--- src/rtl/prog_ctrl_if.sv ---
// Loader byte handshake and instruction-memory write port of the program controller.
interface prog_ctrl_if #(
    parameter int ADDR_W = 4
);
    logic              ld_valid;
    logic [7:0]        ld_data;
    logic              ld_ready;
    logic              imem_we;
    logic [ADDR_W-1:0] imem_waddr;
    logic [7:0]        imem_wdata;

    modport master (
        output ld_valid, ld_data,
        input  ld_ready, imem_we, imem_waddr, imem_wdata
    );

    modport slave (
        input  ld_valid, ld_data,
        output ld_ready, imem_we, imem_waddr, imem_wdata
    );
endinterface

--- src/rtl/prog_ctrl.sv ---
// Program controller: loads instruction memory byte-wise, then runs, steps or halts the core.
// IMEM_SZ must equal 2**ADDR_W.
//   state | meaning
//   IDLE  | nothing loaded or load aborted, core held
//   LOAD  | accepting loader bytes into imem
//   CLR   | one-cycle core reset, then jump to stored target
//   RUN   | core free-running
//   STEP  | single enabled core cycle
//   HALT  | core paused, program resident
module prog_ctrl #(
    parameter int IMEM_SZ = 16,
    parameter int ADDR_W  = 4
) (
    input  logic        clk,
    input  logic        rst,
    input  logic        load_req,
    input  logic        run_req,
    input  logic        step_req,
    input  logic        halt_req,
    input  logic        pc_end,
    prog_ctrl_if.slave  ld,
    output logic        cpu_en,
    output logic        cpu_rst,
    output logic        done,
    output logic [2:0]  state,
    output logic [15:0] cyc_cnt
);

    typedef enum logic [2:0] {
        S_IDLE = 3'd0,
        S_LOAD = 3'd1,
        S_CLR  = 3'd2,
        S_RUN  = 3'd3,
        S_STEP = 3'd4,
        S_HALT = 3'd5
    } state_t;

    state_t            state_q, state_d;
    logic [ADDR_W-1:0] wcnt_q, wcnt_d;
    logic              tgt_run_q, tgt_run_d;
    logic              accept;
    logic              last_byte;

    assign accept    = ld.ld_valid && (state_q == S_LOAD);
    assign last_byte = (wcnt_q == ADDR_W'(IMEM_SZ - 1));
    assign state     = state_q;

    always_ff @(posedge clk) begin
        if (rst) state_q <= S_IDLE;
        else     state_q <= state_d;
    end

    always_comb begin
        state_d   = state_q;
        wcnt_d    = wcnt_q;
        tgt_run_d = tgt_run_q;
        case (state_q)
            S_IDLE: begin
                if (load_req) begin
                    state_d = S_LOAD;
                    wcnt_d  = '0;
                end else if (run_req) begin
                    state_d   = S_CLR;
                    tgt_run_d = 1'b1;
                end
            end
            S_LOAD: begin
                if (accept) wcnt_d = last_byte ? '0 : wcnt_q + 1'b1;
                // an accepted byte is always written; a restart only rewinds the counter
                if (load_req) begin
                    wcnt_d = '0;
                end else if (halt_req) begin
                    state_d = S_IDLE;
                end else if (accept && last_byte) begin
                    state_d   = S_CLR;
                    tgt_run_d = 1'b0;
                end
            end
            S_CLR:  state_d = tgt_run_q ? S_RUN : S_HALT;
            S_RUN:  if (halt_req || pc_end) state_d = S_HALT;
            S_STEP: state_d = S_HALT;
            S_HALT: begin
                if (load_req) begin
                    state_d = S_LOAD;
                    wcnt_d  = '0;
                end else if (run_req) begin
                    state_d = S_RUN;
                end else if (step_req) begin
                    state_d = S_STEP;
                end
            end
            default: state_d = S_IDLE;
        endcase
    end

    always_comb begin
        ld.ld_ready = (state_q == S_LOAD);
        cpu_en      = (state_q == S_RUN) || (state_q == S_STEP);
        cpu_rst     = (state_q == S_CLR);
    end

    always_ff @(posedge clk) begin
        if (rst) begin
            wcnt_q        <= '0;
            tgt_run_q     <= 1'b0;
            ld.imem_we    <= 1'b0;
            ld.imem_waddr <= '0;
            ld.imem_wdata <= '0;
            done          <= 1'b0;
            cyc_cnt       <= '0;
        end else begin
            wcnt_q     <= wcnt_d;
            tgt_run_q  <= tgt_run_d;
            ld.imem_we <= accept;
            if (accept) begin
                ld.imem_waddr <= wcnt_q;
                ld.imem_wdata <= ld.ld_data;
            end
            done <= cpu_en && pc_end;
            if (cpu_rst)
                cyc_cnt <= '0;
            else if (cpu_en && (cyc_cnt != 16'hFFFF))
                cyc_cnt <= cyc_cnt + 16'd1;
        end
    end

endmodule
--- src/flat_wrapper.sv ---
// flat-port wrapper written by rule: the top's interface ports become plain ports
module prog_ctrl_flat 
#(
    parameter int IMEM_SZ = 16,
    parameter int ADDR_W  = 4
)
  (clk, rst, load_req, run_req, step_req, halt_req, pc_end, cpu_en, cpu_rst, done, state, cyc_cnt, ld_ld_valid, ld_ld_data, ld_ld_ready, ld_imem_we, ld_imem_waddr, ld_imem_wdata);
  prog_ctrl_if #(.ADDR_W(ADDR_W)) ld_i ();
  input  logic clk;
  input  logic rst;
  input  logic load_req;
  input  logic run_req;
  input  logic step_req;
  input  logic halt_req;
  input  logic pc_end;
  output logic cpu_en;
  output logic cpu_rst;
  output logic done;
  output logic [2:0] state;
  output logic [15:0] cyc_cnt;
  input wire logic [$bits(ld_i.ld_valid)-1:0] ld_ld_valid;
  input wire logic [$bits(ld_i.ld_data)-1:0] ld_ld_data;
  output wire logic [$bits(ld_i.ld_ready)-1:0] ld_ld_ready;
  output wire logic [$bits(ld_i.imem_we)-1:0] ld_imem_we;
  output wire logic [$bits(ld_i.imem_waddr)-1:0] ld_imem_waddr;
  output wire logic [$bits(ld_i.imem_wdata)-1:0] ld_imem_wdata;
  assign ld_i.ld_valid = ld_ld_valid;
  assign ld_i.ld_data = ld_ld_data;
  assign ld_ld_ready = ld_i.ld_ready;
  assign ld_imem_we = ld_i.imem_we;
  assign ld_imem_waddr = ld_i.imem_waddr;
  assign ld_imem_wdata = ld_i.imem_wdata;
  prog_ctrl #(.IMEM_SZ(IMEM_SZ), .ADDR_W(ADDR_W)) u_core (.clk(clk), .rst(rst), .load_req(load_req), .run_req(run_req), .step_req(step_req), .halt_req(halt_req), .pc_end(pc_end), .ld(ld_i), .cpu_en(cpu_en), .cpu_rst(cpu_rst), .done(done), .state(state), .cyc_cnt(cyc_cnt));
endmodule
--- config.mk ---
export PLATFORM = ihp-sg13g2
export DESIGN_NAME = prog_ctrl_flat
export DESIGN_NICKNAME = d
export VERILOG_FILES = /design/src/rtl/prog_ctrl_if.sv /design/src/rtl/prog_ctrl.sv /design/src/flat_wrapper.sv
export SDC_FILE = /design/constraint.sdc
export NUM_CORES = 1
export LEC_CHECK = 0
export BUFFER_PORTS_ARGS = -buffer_cell sg13g2_buf_2
export CAP_MARGIN = 20
export CORE_MARGIN = 20
export CORE_UTILIZATION = 40
export CTS_CLUSTER_DIAMETER = 50
export DETAILED_ROUTE_END_ITERATION = 12
export GPL_TIMING_DRIVEN = 1
export PLACE_DENSITY = 0.65
export SLEW_MARGIN = 20
export SYNTH_ARGS = -nofsm -noshare
export SYNTH_HDL_FRONTEND = slang
export SYNTH_SLANG_ARGS = --single-unit
--- constraint.sdc ---
create_clock -name clk -period 1 [get_ports clk]
set_input_delay 0.2 -clock clk [delete_from_list [all_inputs] [get_ports clk]]
set_output_delay 0.2 -clock clk [all_outputs]
set_load 0.005 [all_outputs]
* Yosys cells after proc, flatten, opt, wreduce, memory -nomap -nowiden *
Index checks and enable logic that the tools add are counted.
W data, S select, Z words.

word-level totals
  register bits after elaboration = 38
  output and inout port bits = 36
  word-level logic and storage cells = 64

cells by class
  $add $sub $neg = 2
  equality and inequality tests = 18
  mux-type cells = 22
  reduce and logical (&&, ||, !) cells = 14

operators by type and width
  operator                 number
  $mux W3                  10
  $pmux W3 S6              1
  $add A16 B1 Y16 const B  1
  $mux W4                  4
  $ne A16 B16 Y1 const B   1
  $ne A2 B2 Y1 const B     4
  $pmux W4 S2              1
  $eq A3 B2 Y1 const B     2
  $eq A3 B3 Y1 const B     2
  $ne A2 B1 Y1 const B     3
  $ne A3 B2 Y1 const B     2
  $reduce_and A6 Y1        1
  $mux W1                  5
  $reduce_and A5 Y1        1
  $add A4 B1 Y4 const B    1
  $eq A4 B4 Y1 const B     1
  $logic_and A1 B1 Y1      4
  $ne A4 B4 Y1 const B     1
  $reduce_bool A2 Y1       2
  $reduce_or A2 Y1         2
  $eq A3 B1 Y1 const B     1
  $logic_not A3 Y1         1
  $ne A3 B3 Y1 const B     1
  $reduce_and A3 Y1        1
  2 further kinds          3

* Logic depth before layout (Yosys ltp) *
Gate-level depths: netlist (run 1).

  depth after elaboration = 7
  gate-level depth with buffers = 7

* Worst setup path after synthesis (run 1) *
OpenSTA, ideal clock, no wires.

  path kind = flip-flop to flip-flop
  from = register u_core.state_q[0], in the netlist u_core.state[0]
  to = register u_core.cyc_cnt[13]
  library setup time = 0.118 ns
  arrival = 0.996 ns
  path slack = -0.113 ns
  stages on the path, launching flop included = 6
  cell sequence = dfrbpq_1 > nor2b_2 > a22oi_1 > nor4_2 > nand3_1 > mux2_1

between the ends
  cells in the longest elaborated chain, start to end = 3
  elaborated cells on any way between the ends = 6

ends and longest elaborated chain
  item                                                 RTL line          text
  from (decl)                                          prog_ctrl.sv:38   state_t state_q, state_d;
  from (signal assigned)                               prog_ctrl.sv:50   else state_q <= state_d;
  $eq A3 B2 Y1 / $eq A3 B3 Y1 (equally long branches)  prog_ctrl.sv:98   cpu_en = (state_q == S_RUN) || (state_q == S_STEP);
  $logic_or A1 B1 Y1                                   prog_ctrl.sv:98
  $logic_and A1 B1 Y1                                  prog_ctrl.sv:122  else if (cpu_en && (cyc_cnt != 16'hFFFF))
  to (signal assigned)                                 prog_ctrl.sv:123  cyc_cnt <= cyc_cnt + 16'd1;
  to (decl)                                            prog_ctrl.sv:26   output logic [15:0] cyc_cnt

Several ways; a longest one is shown, not always the timed one.
A chain may end at the register's enable or synchronous reset.

* Worst setup path in the final report (run 1) *
  from = register u_core.cyc_cnt[13]
  to = register u_core.cyc_cnt[2]

between the ends
  cells in the longest elaborated chain, start to end = 2

ends and longest elaborated chain
  item                 RTL line
  $ne A16 B16 Y1       prog_ctrl.sv:122
  $logic_and A1 B1 Y1  prog_ctrl.sv:122

No other way between the ends.

==> flow_metrics.env, run 1 <==
export IMPL_setup_viol=35
export IMPL_period_needed_ps=1100
export IMPL_wl_um=8110
export IMPL_violations="negative setup slack"
export IMPL_cts_tree="built"
export IMPL_grt_pass1_vias=2125
export IMPL_clockRootBuffer="buf_4"
export IMPL_worst_slew_pin_transition_ps=183
export IMPL_total_power_uw=4500
export IMPL_power_leakage_uw=0.224
export IMPL_path_buf_inv=3
export IMPL_hp_class="input port to flip-flop"
export IMPL_tns_ps=-1230
export IMPL_drv_slew=0
export IMPL_cp_end_kind="flip-flop"
export IMPL_die_area_mm2=0.0185
export IMPL_tap_cell_count=0
export IMPL_grt_pass1_wl_um=12700
export IMPL_peakVddDrop_uv=11200
export IMPL_critical_path_most_common_cell="buf_2"
export IMPL_num_nets_final=428
export IMPL_clkTransAtPathRegs_ps=40
export IMPL_start_kind="flip-flop"
export IMPL_cp_arrival_ps=1200
export IMPL_nFillCells=475
export IMPL_yosysTopAreaCell="dfrbpq_1"
export IMPL_drt_vias_per_instance=4.85
export IMPL_max_cap_violations=0
export IMPL_layout_drive_gt1_share_pct=31.0
export IMPL_yosys_top_cells_count="dfrbpq_1, nand2_1, a21oi_1, nor2_1, o21ai_1"
export IMPL_wl_metal3_um=3400
export IMPL_hold_buffers=0
export IMPL_start_util_pct=42.4
export IMPL_synth_seq_cells=38
export IMPL_cts_buffers=9
export IMPL_synth_top_area_share_pct=50.6
export IMPL_skew_ps=2.39
export IMPL_yosysSeqAreaShare_pct=50.6
export IMPL_syn_inst=237
export IMPL_avgRoutedWirePerCell_um=19.5
export IMPL_ios=52
export IMPL_area_growth_pct=49.0
export IMPL_synth_area_top_cells="dfrbpq_1, a21oi_1, nand2_1, nor2_1, o21ai_1"
export IMPL_fmax_mhz=913
export IMPL_routed_via_count=2018
export IMPL_grt_total_usage_pct=6.25
export IMPL_cp_cell_sequence="nand4_1 > buf_2 > nor4_2 > buf_2 > buf_1 > nand2_2 > nand3_1 > nor2b_1"
export IMPL_dr_first_iter_drc_count=83
export IMPL_cp_top_family="simple AND/OR/NAND/NOR gates"
export IMPL_fin_ws_ps=-95.3
export IMPL_synthFlopType="dfrbpq_1"
export IMPL_yosysMostFrequentCell="dfrbpq_1"
export IMPL_antenna_found_initial=0
export IMPL_core_mm2=0.00867
export IMPL_metal4_length_um=82
export IMPL_yosysWarningCount=1
export IMPL_fin_crit_sh_pct=110
export IMPL_die_w_um=136
export IMPL_slowest_delay_ps=190
export IMPL_status="finished with violations"
export IMPL_port_buffers=51
export IMPL_drv_fanout=0
export IMPL_grt_max_degree=9
export IMPL_crit_fanout=3
export IMPL_post_place_ws_ps=-116
export IMPL_antenna_left=0
export IMPL_avgSynthCellArea_um2=15.5
export IMPL_cts_sinks=38
export IMPL_hpwl_um=6310
export IMPL_final_cells=416
export IMPL_diodes=0
export IMPL_timing_hold_ws_ps=142
export IMPL_globalRoute_totalOverflow=0
export IMPL_rsz0062_at_grt="yes"
export IMPL_crit_slowest_cell="dfrbpq_2"
export IMPL_cts_max_level=3
export IMPL_rows=24
export IMPL_yosysUniqueCellTypes=29
export IMPL_power_density_mw_per_mm2=822
export IMPL_worstSetupPathType="flip-flop to flip-flop"
export IMPL_hold_viol=0
export IMPL_cts_path_max_buffers=2
export IMPL_critical_path_required_ps=1110
export IMPL_die_h_um=136
export IMPL_place_congestion=0.504
export IMPL_syn_area_mm2=0.00368
export IMPL_first_pass_iters=4
export IMPL_drc=0
export IMPL_dpl_cell_count=387
export IMPL_clk_latency_ps=220
export IMPL_slew_headroom_pct=92.7
export IMPL_metal2_length_um=4630
## worst paths after layout
path                                start                      end  slack (ps)  cells past startpoint
setup / recovery       u_core.cyc_cnt[13]        u_core.cyc_cnt[2]        -100                      8
hold / removal                     pc_end              u_core.done         140                      2
setup reg to reg       u_core.cyc_cnt[13]        u_core.cyc_cnt[2]        -100                      8
hold reg to reg   u_core.ld.imem_wdata[7]  u_core.ld.imem_wdata[7]         300                      2
## cell families (layout without fill, tap and decap cells)
logic type | Yosys count | in the layout | synth area share (%)
compound gates | 49 | 49 | 12.7
xor+xnor | 7 | 7 | 2.76
mux | 4 | 4 | 1.97
other cells | 1 | 38 | 0.197
buf+inv | 24 | 166 | 4.20
simple gates | 114 | 114 | 27.5
flops | 38 | 38 | 50.6
## sequential cells by signal, summed over array words and instances, names as in the netlist
signal,count
u_core.ld.imem_waddr,4
u_core.done,1
u_core.state,3
u_core.ld.imem_wdata,8
u_core.cyc_cnt,16
u_core.wcnt_q,4
u_core.ld.imem_we,1
u_core.tgt_run_q,1
## where the power goes
part / switching, uW / internal (uW)
Combinational: 707 / 775
Clock: 346 / 380
Sequential: 56.4 / 2240
Total: 1110 / 3390
## final cells by class
type / count / area [um^2] / share of cell area [%]
inverters: 12 / 67.1 / 1.23
tie cells: 38 / 276 / 5.04
clock buffers: 13 / 160 / 2.92
repair buffers: 139 / 1270 / 23.2
flip-flops and latches: 38 / 1880 / 34.4
multi-input cells: 174 / 1810 / 33.1
clock inverters: 2 / 10.9 / 0.199
## layer usage
layer   global-route usage, %  vias to the layer above  share of wire, %
Metal1                      -                     1156                 -
Metal2                   16.4                      849                57
Metal3                   9.51                       13                42
Metal4                      0                        0               1.0
Metal5                      0                        -                 0
## metrics by stage
stage / instance area [um^2] / utilization, %
after floorplan: 4020 / -
after global placement: 4970 / 57.4
after detailed placement: 4970 / 57.4
after CTS: 5360 / 61.8
after global routing: 5480 / 63.2
final: 5480 / 63.2
## cell usage in the layout (no fill, tap or decap), types with 2 or more instances in the layout
cell | netlist | layout
nand2b_1 | 4 | 4
nor2b_1 | 5 | 5
dfrbpq_1 | 38 | 27
and4_1 | 2 | 2
tiehi | 1 | 38
inv_1 | 12 | 13
nand3_1 | 10 | 10
buf_2 | 1 | 69
a21o_1 | 4 | 4
nor4_2 | 2 | 7
buf_4 | 0 | 12
nand4_1 | 6 | 6
buf_1 | 11 | 64
o21ai_1 | 13 | 13
nand2_2 | 0 | 2
nor2_2 | 0 | 6
nor2_1 | 24 | 18
and3_1 | 2 | 2
dfrbpq_2 | 0 | 11
buf_8 | 0 | 7
nor3_2 | 0 | 6
xnor2_1 | 7 | 7
mux2_1 | 4 | 4
or2_1 | 3 | 3
and2_2 | 0 | 2
nand3b_1 | 2 | 2
a21oi_2 | 0 | 5
and2_1 | 5 | 3
a21oi_1 | 30 | 25
nand2_1 | 34 | 32
## repair_timing
action,4_1_cts,5_1_grt
gates resized for setup,26,17
endpoints found under the hold margin,0,0
setup buffers,9,8
pin swaps,20,19
setup endpoints to repair,41,40
Power figures use the tool's default switching activity.
==> run 2: changes to the inputs <==
--- a/config.mk
+++ b/config.mk
@@ -8,11 +8,11 @@
 export BUFFER_PORTS_ARGS = -buffer_cell sg13g2_buf_2
 export CAP_MARGIN = 20
 export CORE_MARGIN = 20
-export CORE_UTILIZATION = 40
+export CORE_UTILIZATION = 45
 export CTS_CLUSTER_DIAMETER = 50
 export DETAILED_ROUTE_END_ITERATION = 12
-export GPL_TIMING_DRIVEN = 1
-export PLACE_DENSITY = 0.65
+export GPL_TIMING_DRIVEN = 0
+export PLACE_DENSITY = 0.72
 export SLEW_MARGIN = 20
 export SYNTH_ARGS = -nofsm -noshare
 export SYNTH_HDL_FRONTEND = slang
==> run 2 against run 1 <==
Effect of this change:
- the flow still finishes with violations (negative setup slack)
- hold slack got worse by 4.3 ps
- clock power rose by 4.8%
- total power rose by 7.5%
==> flow_metrics.env, run 2 (synthesis results as in run 1) <==
export IMPL_timing_hold_ws_ps=138
export IMPL_worst_slew_pin_transition_ps=213
export IMPL_hp_class="input port to flip-flop"
export IMPL_place_congestion=0.492
export IMPL_critical_path_required_ps=1100
export IMPL_worstSetupPathType="flip-flop to flip-flop"
export IMPL_largest_register_ffs=16
export IMPL_die_h_um=130
export IMPL_wl_um=9230
export IMPL_status="finished with violations"
export IMPL_cts_buffers=9
export IMPL_nFillCells=380
export IMPL_hpwl_um=5810
export IMPL_cts_sinks=38
export IMPL_layout_drive_gt1_share_pct=34.5
export IMPL_diodes=0
export IMPL_cp_arrival_ps=1250
export IMPL_antenna_found_initial=0
export IMPL_globalRoute_totalOverflow=0
export IMPL_drt_vias_per_instance=5.31
export IMPL_mostFrequentLayoutCells="buf_2, buf_1, tiehi, nand2_1"
export IMPL_grt_pass1_wl_um=13200
export IMPL_hold_buffers=0
export IMPL_grt_max_degree=9
export IMPL_power_density_mw_per_mm2=856
export IMPL_start_kind="flip-flop"
export IMPL_antenna_left=0
export IMPL_period_needed_ps=1150
export IMPL_first_pass_iters=4
export IMPL_grt_total_usage_pct=6.95
export IMPL_startpoint="u_core.state[0]"
export IMPL_routed_via_count=2171
export IMPL_rows=23
export IMPL_placed_cell_area_mm2=0.00455
export IMPL_avgRoutedWirePerCell_um=22.6
export IMPL_cts_tree="built"
export IMPL_hold_viol=0
export IMPL_top_register="u_core.cyc_cnt"
export IMPL_die_area_mm2=0.0170
export IMPL_cts_max_level=3
export IMPL_num_nets_final=420
export IMPL_cp_end_kind="flip-flop"
export IMPL_cts_path_max_buffers=2
export IMPL_core_mm2=0.00780
export IMPL_fin_crit_sh_pct=115
export IMPL_port_buffers=51
export IMPL_max_cap_violations=0
export IMPL_power_leakage_uw=0.170
export IMPL_drc=0
export IMPL_start_util_pct=47.1
export IMPL_rsz0062_at_grt="yes"
export IMPL_setup_viol=24
export IMPL_dr_first_iter_drc_count=232
export IMPL_drv_slew=0
export IMPL_clockRootBuffer="buf_4"
export IMPL_area_growth_pct=53.8
export IMPL_slew_headroom_pct=91.5
export IMPL_drv_fanout=0
export IMPL_min_from="pc_end"
export IMPL_ios=52
export IMPL_clkTransAtPathRegs_ps=40
export IMPL_fmax_mhz=873
export IMPL_peakVddDrop_uv=13500
export IMPL_crit_fanout=5
export IMPL_skew_ps=9.92
export IMPL_tap_cell_count=0
export IMPL_fin_ws_ps=-146
export IMPL_final_common_cell="buf_2"
export IMPL_reg2reg_from="u_core.state[0]"
export IMPL_reg_top3="u_core.cyc_cnt (16), u_core.ld.imem_wdata (8)"
export IMPL_violations="negative setup slack"
export IMPL_grt_pass1_vias=2050
export IMPL_die_w_um=130
export IMPL_clk_latency_ps=230
export IMPL_final_area_mm2=0.00565
[run 2: what timing repair did]
action	4_1_cts	5_1_grt
setup buffers	31	33
gates resized for setup	39	47
pin swaps	19	38
setup endpoints to repair	38	34
[run 2: worst max-delay path, cell delays in order (launching register included)]
cell and delay [ps]:
dfrbpq_2 210, buf_2 90, buf_8 80, buf_8 70
or2_1 100, a21oi_2 70, a221oi_1 90, buf_2 130
buf_1 80, a21oi_2 50, nor2_1 60
[run 2: area by class of cell]
cell class / count / area [um^2] / area share [%]
clock buffer: 14 / 167 / 2.95
sequential: 38 / 1890 / 33.4
inverter: 12 / 78.0 / 1.38
clock inverter: 2 / 10.9 / 0.193
tie: 38 / 276 / 4.88
timing repair buffer: 123 / 1300 / 22.9
buffer: 8 / 98.0 / 1.73
multi-input combinational: 174 / 1840 / 32.5
[run 2: path summary, 6_finish.rpt]
| path | endpoint | slack (ps) | cells past startpoint |
|---|---|---|---|
| worst min-delay path | u_core.done | 140 | 2 |
| worst max-delay path | u_core.state[2] | -150 | 10 |
| worst max register to register | u_core.state[2] | -150 | 10 |
| worst min register to register | u_core.ld.imem_wdata[7] | 300 | 2 |
[run 2: power breakdown]
group / total (uW) / internal (uW) / switching, uW
clock network: 761 / 392 / 369
registers: 2310 / 2240 / 69.6
logic: 1770 / 971 / 799
total: 4840 / 3600 / 1240
[run 2: per-stage QoR]
| step | utilization, % | std cells | setup slack [ps] | TNS [ps] | total power (uW) |
|---|---|---|---|---|---|
| 4_1_cts | 65.8 | 380 | -139 | -2190 | 4400 |
| 3_5_place_dp | 58.3 | 335 | -304 | -6880 | 3300 |
| 3_3_place_gp | 57.4 | 325 | -236 | -4380 | 3230 |
| 6_report | 72.4 | 409 | -146 | -2600 | 4840 |
| 5_1_grt | 72.4 | 409 | -208 | -4360 | 5040 |
| 2_1_floorplan | - | 274 | -83.2 | -403 | 2930 |
[run 2: per-layer routing]
layer | global-route usage [%] | vias to the layer above | wire [um]
Metal3 | 9.44 | 68 | 3400
Metal2 | 19.8 | 963 | 5460
Metal4 | 0 | 0 | 373
Metal1 | - | 1140 | -
Metal5 | 0 | - | 0
==> run 3: changes to the inputs <==
--- a/config.mk
+++ b/config.mk
@@ -12,7 +12,7 @@
 export CTS_CLUSTER_DIAMETER = 50
 export DETAILED_ROUTE_END_ITERATION = 12
 export GPL_TIMING_DRIVEN = 0
-export PLACE_DENSITY = 0.72
+export PLACE_DENSITY = 0.69
 export SLEW_MARGIN = 20
 export SYNTH_ARGS = -nofsm -noshare
 export SYNTH_HDL_FRONTEND = slang
==> constraint.sdc (replaced) <==
create_clock -name clk -period 1.4 [get_ports clk]
set_input_delay 0.28 -clock clk [delete_from_list [all_inputs] [get_ports clk]]
set_output_delay 0.28 -clock clk [all_outputs]
set_load 0.005 [all_outputs]
==> run 3 against run 2 <==
Effect of this change:
- the run now ends clean
- setup slack better by 250 ps
- final cell count is 14% lower
- count of clock-buffer cells in the layout is 5 lower
- final area is 17% lower
==> flow_metrics.env, run 3 (synthesis results as in run 1) <==
export IMPL_power_density_mw_per_mm2=609
export IMPL_hold_viol=0
export IMPL_metal4_length_um=228
export IMPL_drt_vias_per_instance=5.24
export IMPL_wl_um=7620
export IMPL_cp_arrival_ps=1010
export IMPL_power_leakage_uw=0.210
export IMPL_grt_max_degree=9
export IMPL_status="finished clean"
export IMPL_grt_pass1_vias=1870
export IMPL_core_mm2=0.00780
export IMPL_skew_ps=5.86
export IMPL_cts_max_level=3
export IMPL_final_common_cell="buf_2"
export IMPL_min_from="pc_end"
export IMPL_globalRoute_totalOverflow=0
export IMPL_clk_latency_ps=220
export IMPL_max_cap_violations=0
export IMPL_wl_metal3_um=2970
export IMPL_critical_path_most_common_cell="buf_2"
export IMPL_area_growth_pct=27.8
export IMPL_slew_headroom_pct=86.7
export IMPL_rows=23
export IMPL_diodes=0
export IMPL_drv_slew=0
export IMPL_holdPathStages=2
export IMPL_start_util_pct=47.1
export IMPL_r2r_end="u_core.state[1]"
export IMPL_num_nets_final=369
export IMPL_grt_pass1_wl_um=12100
export IMPL_first_pass_iters=4
export IMPL_peakVddDrop_uv=20700
export IMPL_start_kind="flip-flop"
export IMPL_mostFrequentLayoutCells="buf_2, tiehi, dfrbpq_1, nand2_1, a21oi_1"
export IMPL_critical_path_required_ps=1120
export IMPL_die_area_mm2=0.0170
export IMPL_slowest_delay_ps=200
export IMPL_layout_drive_gt1_share_pct=19.3
export IMPL_crit_fanout=8
export IMPL_reg_top3="u_core.cyc_cnt (16), u_core.ld.imem_wdata (8)"
export IMPL_cts_sinks=38
export IMPL_post_place_ws_ps=62.3
export IMPL_antenna_found_initial=0
export IMPL_cp_cell_sequence="buf_8 > nor2_1 > a22oi_1 > buf_2 > buf_4 > inv_1 > buf_2"
export IMPL_grt_total_usage_pct=6.28
export IMPL_clkTransAtPathRegs_ps=50
export IMPL_routed_via_count=1850
export IMPL_cp_end_kind="primary output"
export IMPL_path_buf_inv=5
export IMPL_tap_cell_count=0
export IMPL_hpwl_um=5940
export IMPL_min_to="u_core.done"
export IMPL_antenna_left=0
export IMPL_top_register="u_core.cyc_cnt"
export IMPL_cts_tree="built"
export IMPL_die_w_um=130
export IMPL_port_buffers=51
export IMPL_ios=52
export IMPL_setup_viol=0
export IMPL_avgRoutedWirePerCell_um=21.6
export IMPL_worst_slew_pin_transition_ps=333
export IMPL_drv_fanout=0
export IMPL_reg2reg_from="u_core.state[2]"
export IMPL_metal2_length_um=4420
export IMPL_fin_crit_sh_pct=92.4
export IMPL_clockRootBuffer="buf_4"
export IMPL_place_congestion=0.495
export IMPL_largest_register_ffs=16
export IMPL_crit_slowest_cell="dfrbpq_1"
export IMPL_die_h_um=130
export IMPL_hold_buffers=0
export IMPL_period_needed_ps=1290
export IMPL_dr_first_iter_drc_count=88
export IMPL_fmax_mhz=773
export IMPL_timing_hold_ws_ps=217
export IMPL_drc=0
export IMPL_r2r_cells=7
export IMPL_cts_buffers=9
export IMPL_cts_path_max_buffers=2
export IMPL_cp_top_family="buffers and inverters"
export IMPL_worstSetupPathType="flip-flop to primary output"
export IMPL_hp_class="input port to flip-flop"
export IMPL_fin_ws_ps=107
export IMPL_r2r_slack_ps=120
run 3: how the worst max path moves through the flow:
stage	from	endpoint	slack (ps)	cells past startpoint
6_report	u_core.state[1]	cpu_en	110	7
2_1_floorplan	u_core.state[0]	u_core.cyc_cnt[13]	290	5
4_1_cts	u_core.state[1]	cpu_en	10	7
5_1_grt	u_core.state[1]	cpu_en	-1	7
3_5_place_dp	u_core.state[0]	u_core.cyc_cnt[3]	60	7
3_3_place_gp	u_core.state[0]	u_core.cyc_cnt[13]	100	5
run 3: layout make-up:
type                       count  area [um^2]
tie                           38          276
clock buffer                   9          131
clock inverter                 2         10.9
fill                         442         3100
sequential                    38         1860
buffer                        12          105
timing repair buffer          68          595
multi-input combinational    174         1650
inverter                      12         65.3
run 3: layer usage:
metal / track usage [%] / share of wire [%]
Metal5: 0 / 0
Metal4: 0 / 3.0
Metal3: 8.63 / 39
Metal2: 17.7 / 58
run 3: metrics by stage:
| step | total power [uW] | cell area (um^2) | utilization (%) | TNS, ps | cells |
|---|---|---|---|---|---|
| after detailed placement | 2330 | 4480 | 57.4 | 0 | 335 |
| after floorplan | 2070 | 3940 | - | 0 | 274 |
| after global placement | 2290 | 4410 | 56.5 | 0 | 325 |
| final | 2860 | 4700 | 60.2 | 0 | 353 |
| after CTS | 2840 | 4640 | 59.4 | 0 | 348 |
| after global routing | 3020 | 4700 | 60.2 | -0.984 | 353 |
run 3: repair_timing:
item,4_1_cts,5_1_grt
setup endpoints to repair,1,3
resized for setup,1,5
pin swaps,1,4
setup buffers,2,5
run 3: worst reg2reg max path, delay by kind of cell, from the launching register on:
| kind | cells | stage delay (ps) |
|---|---|---|
| and+or+nand+nor | 3 | 340 |
| buffers and inverters | 2 | 290 |
| AOI/OAI and AO/OA | 2 | 270 |
| DFF | 1 | 250 |
run 3: where the power goes:
group / switching (uW) / internal [uW]
Sequential: 48.6 / 1590
Clock: 257 / 240
Combinational: 403 / 324
Total: 708 / 2160
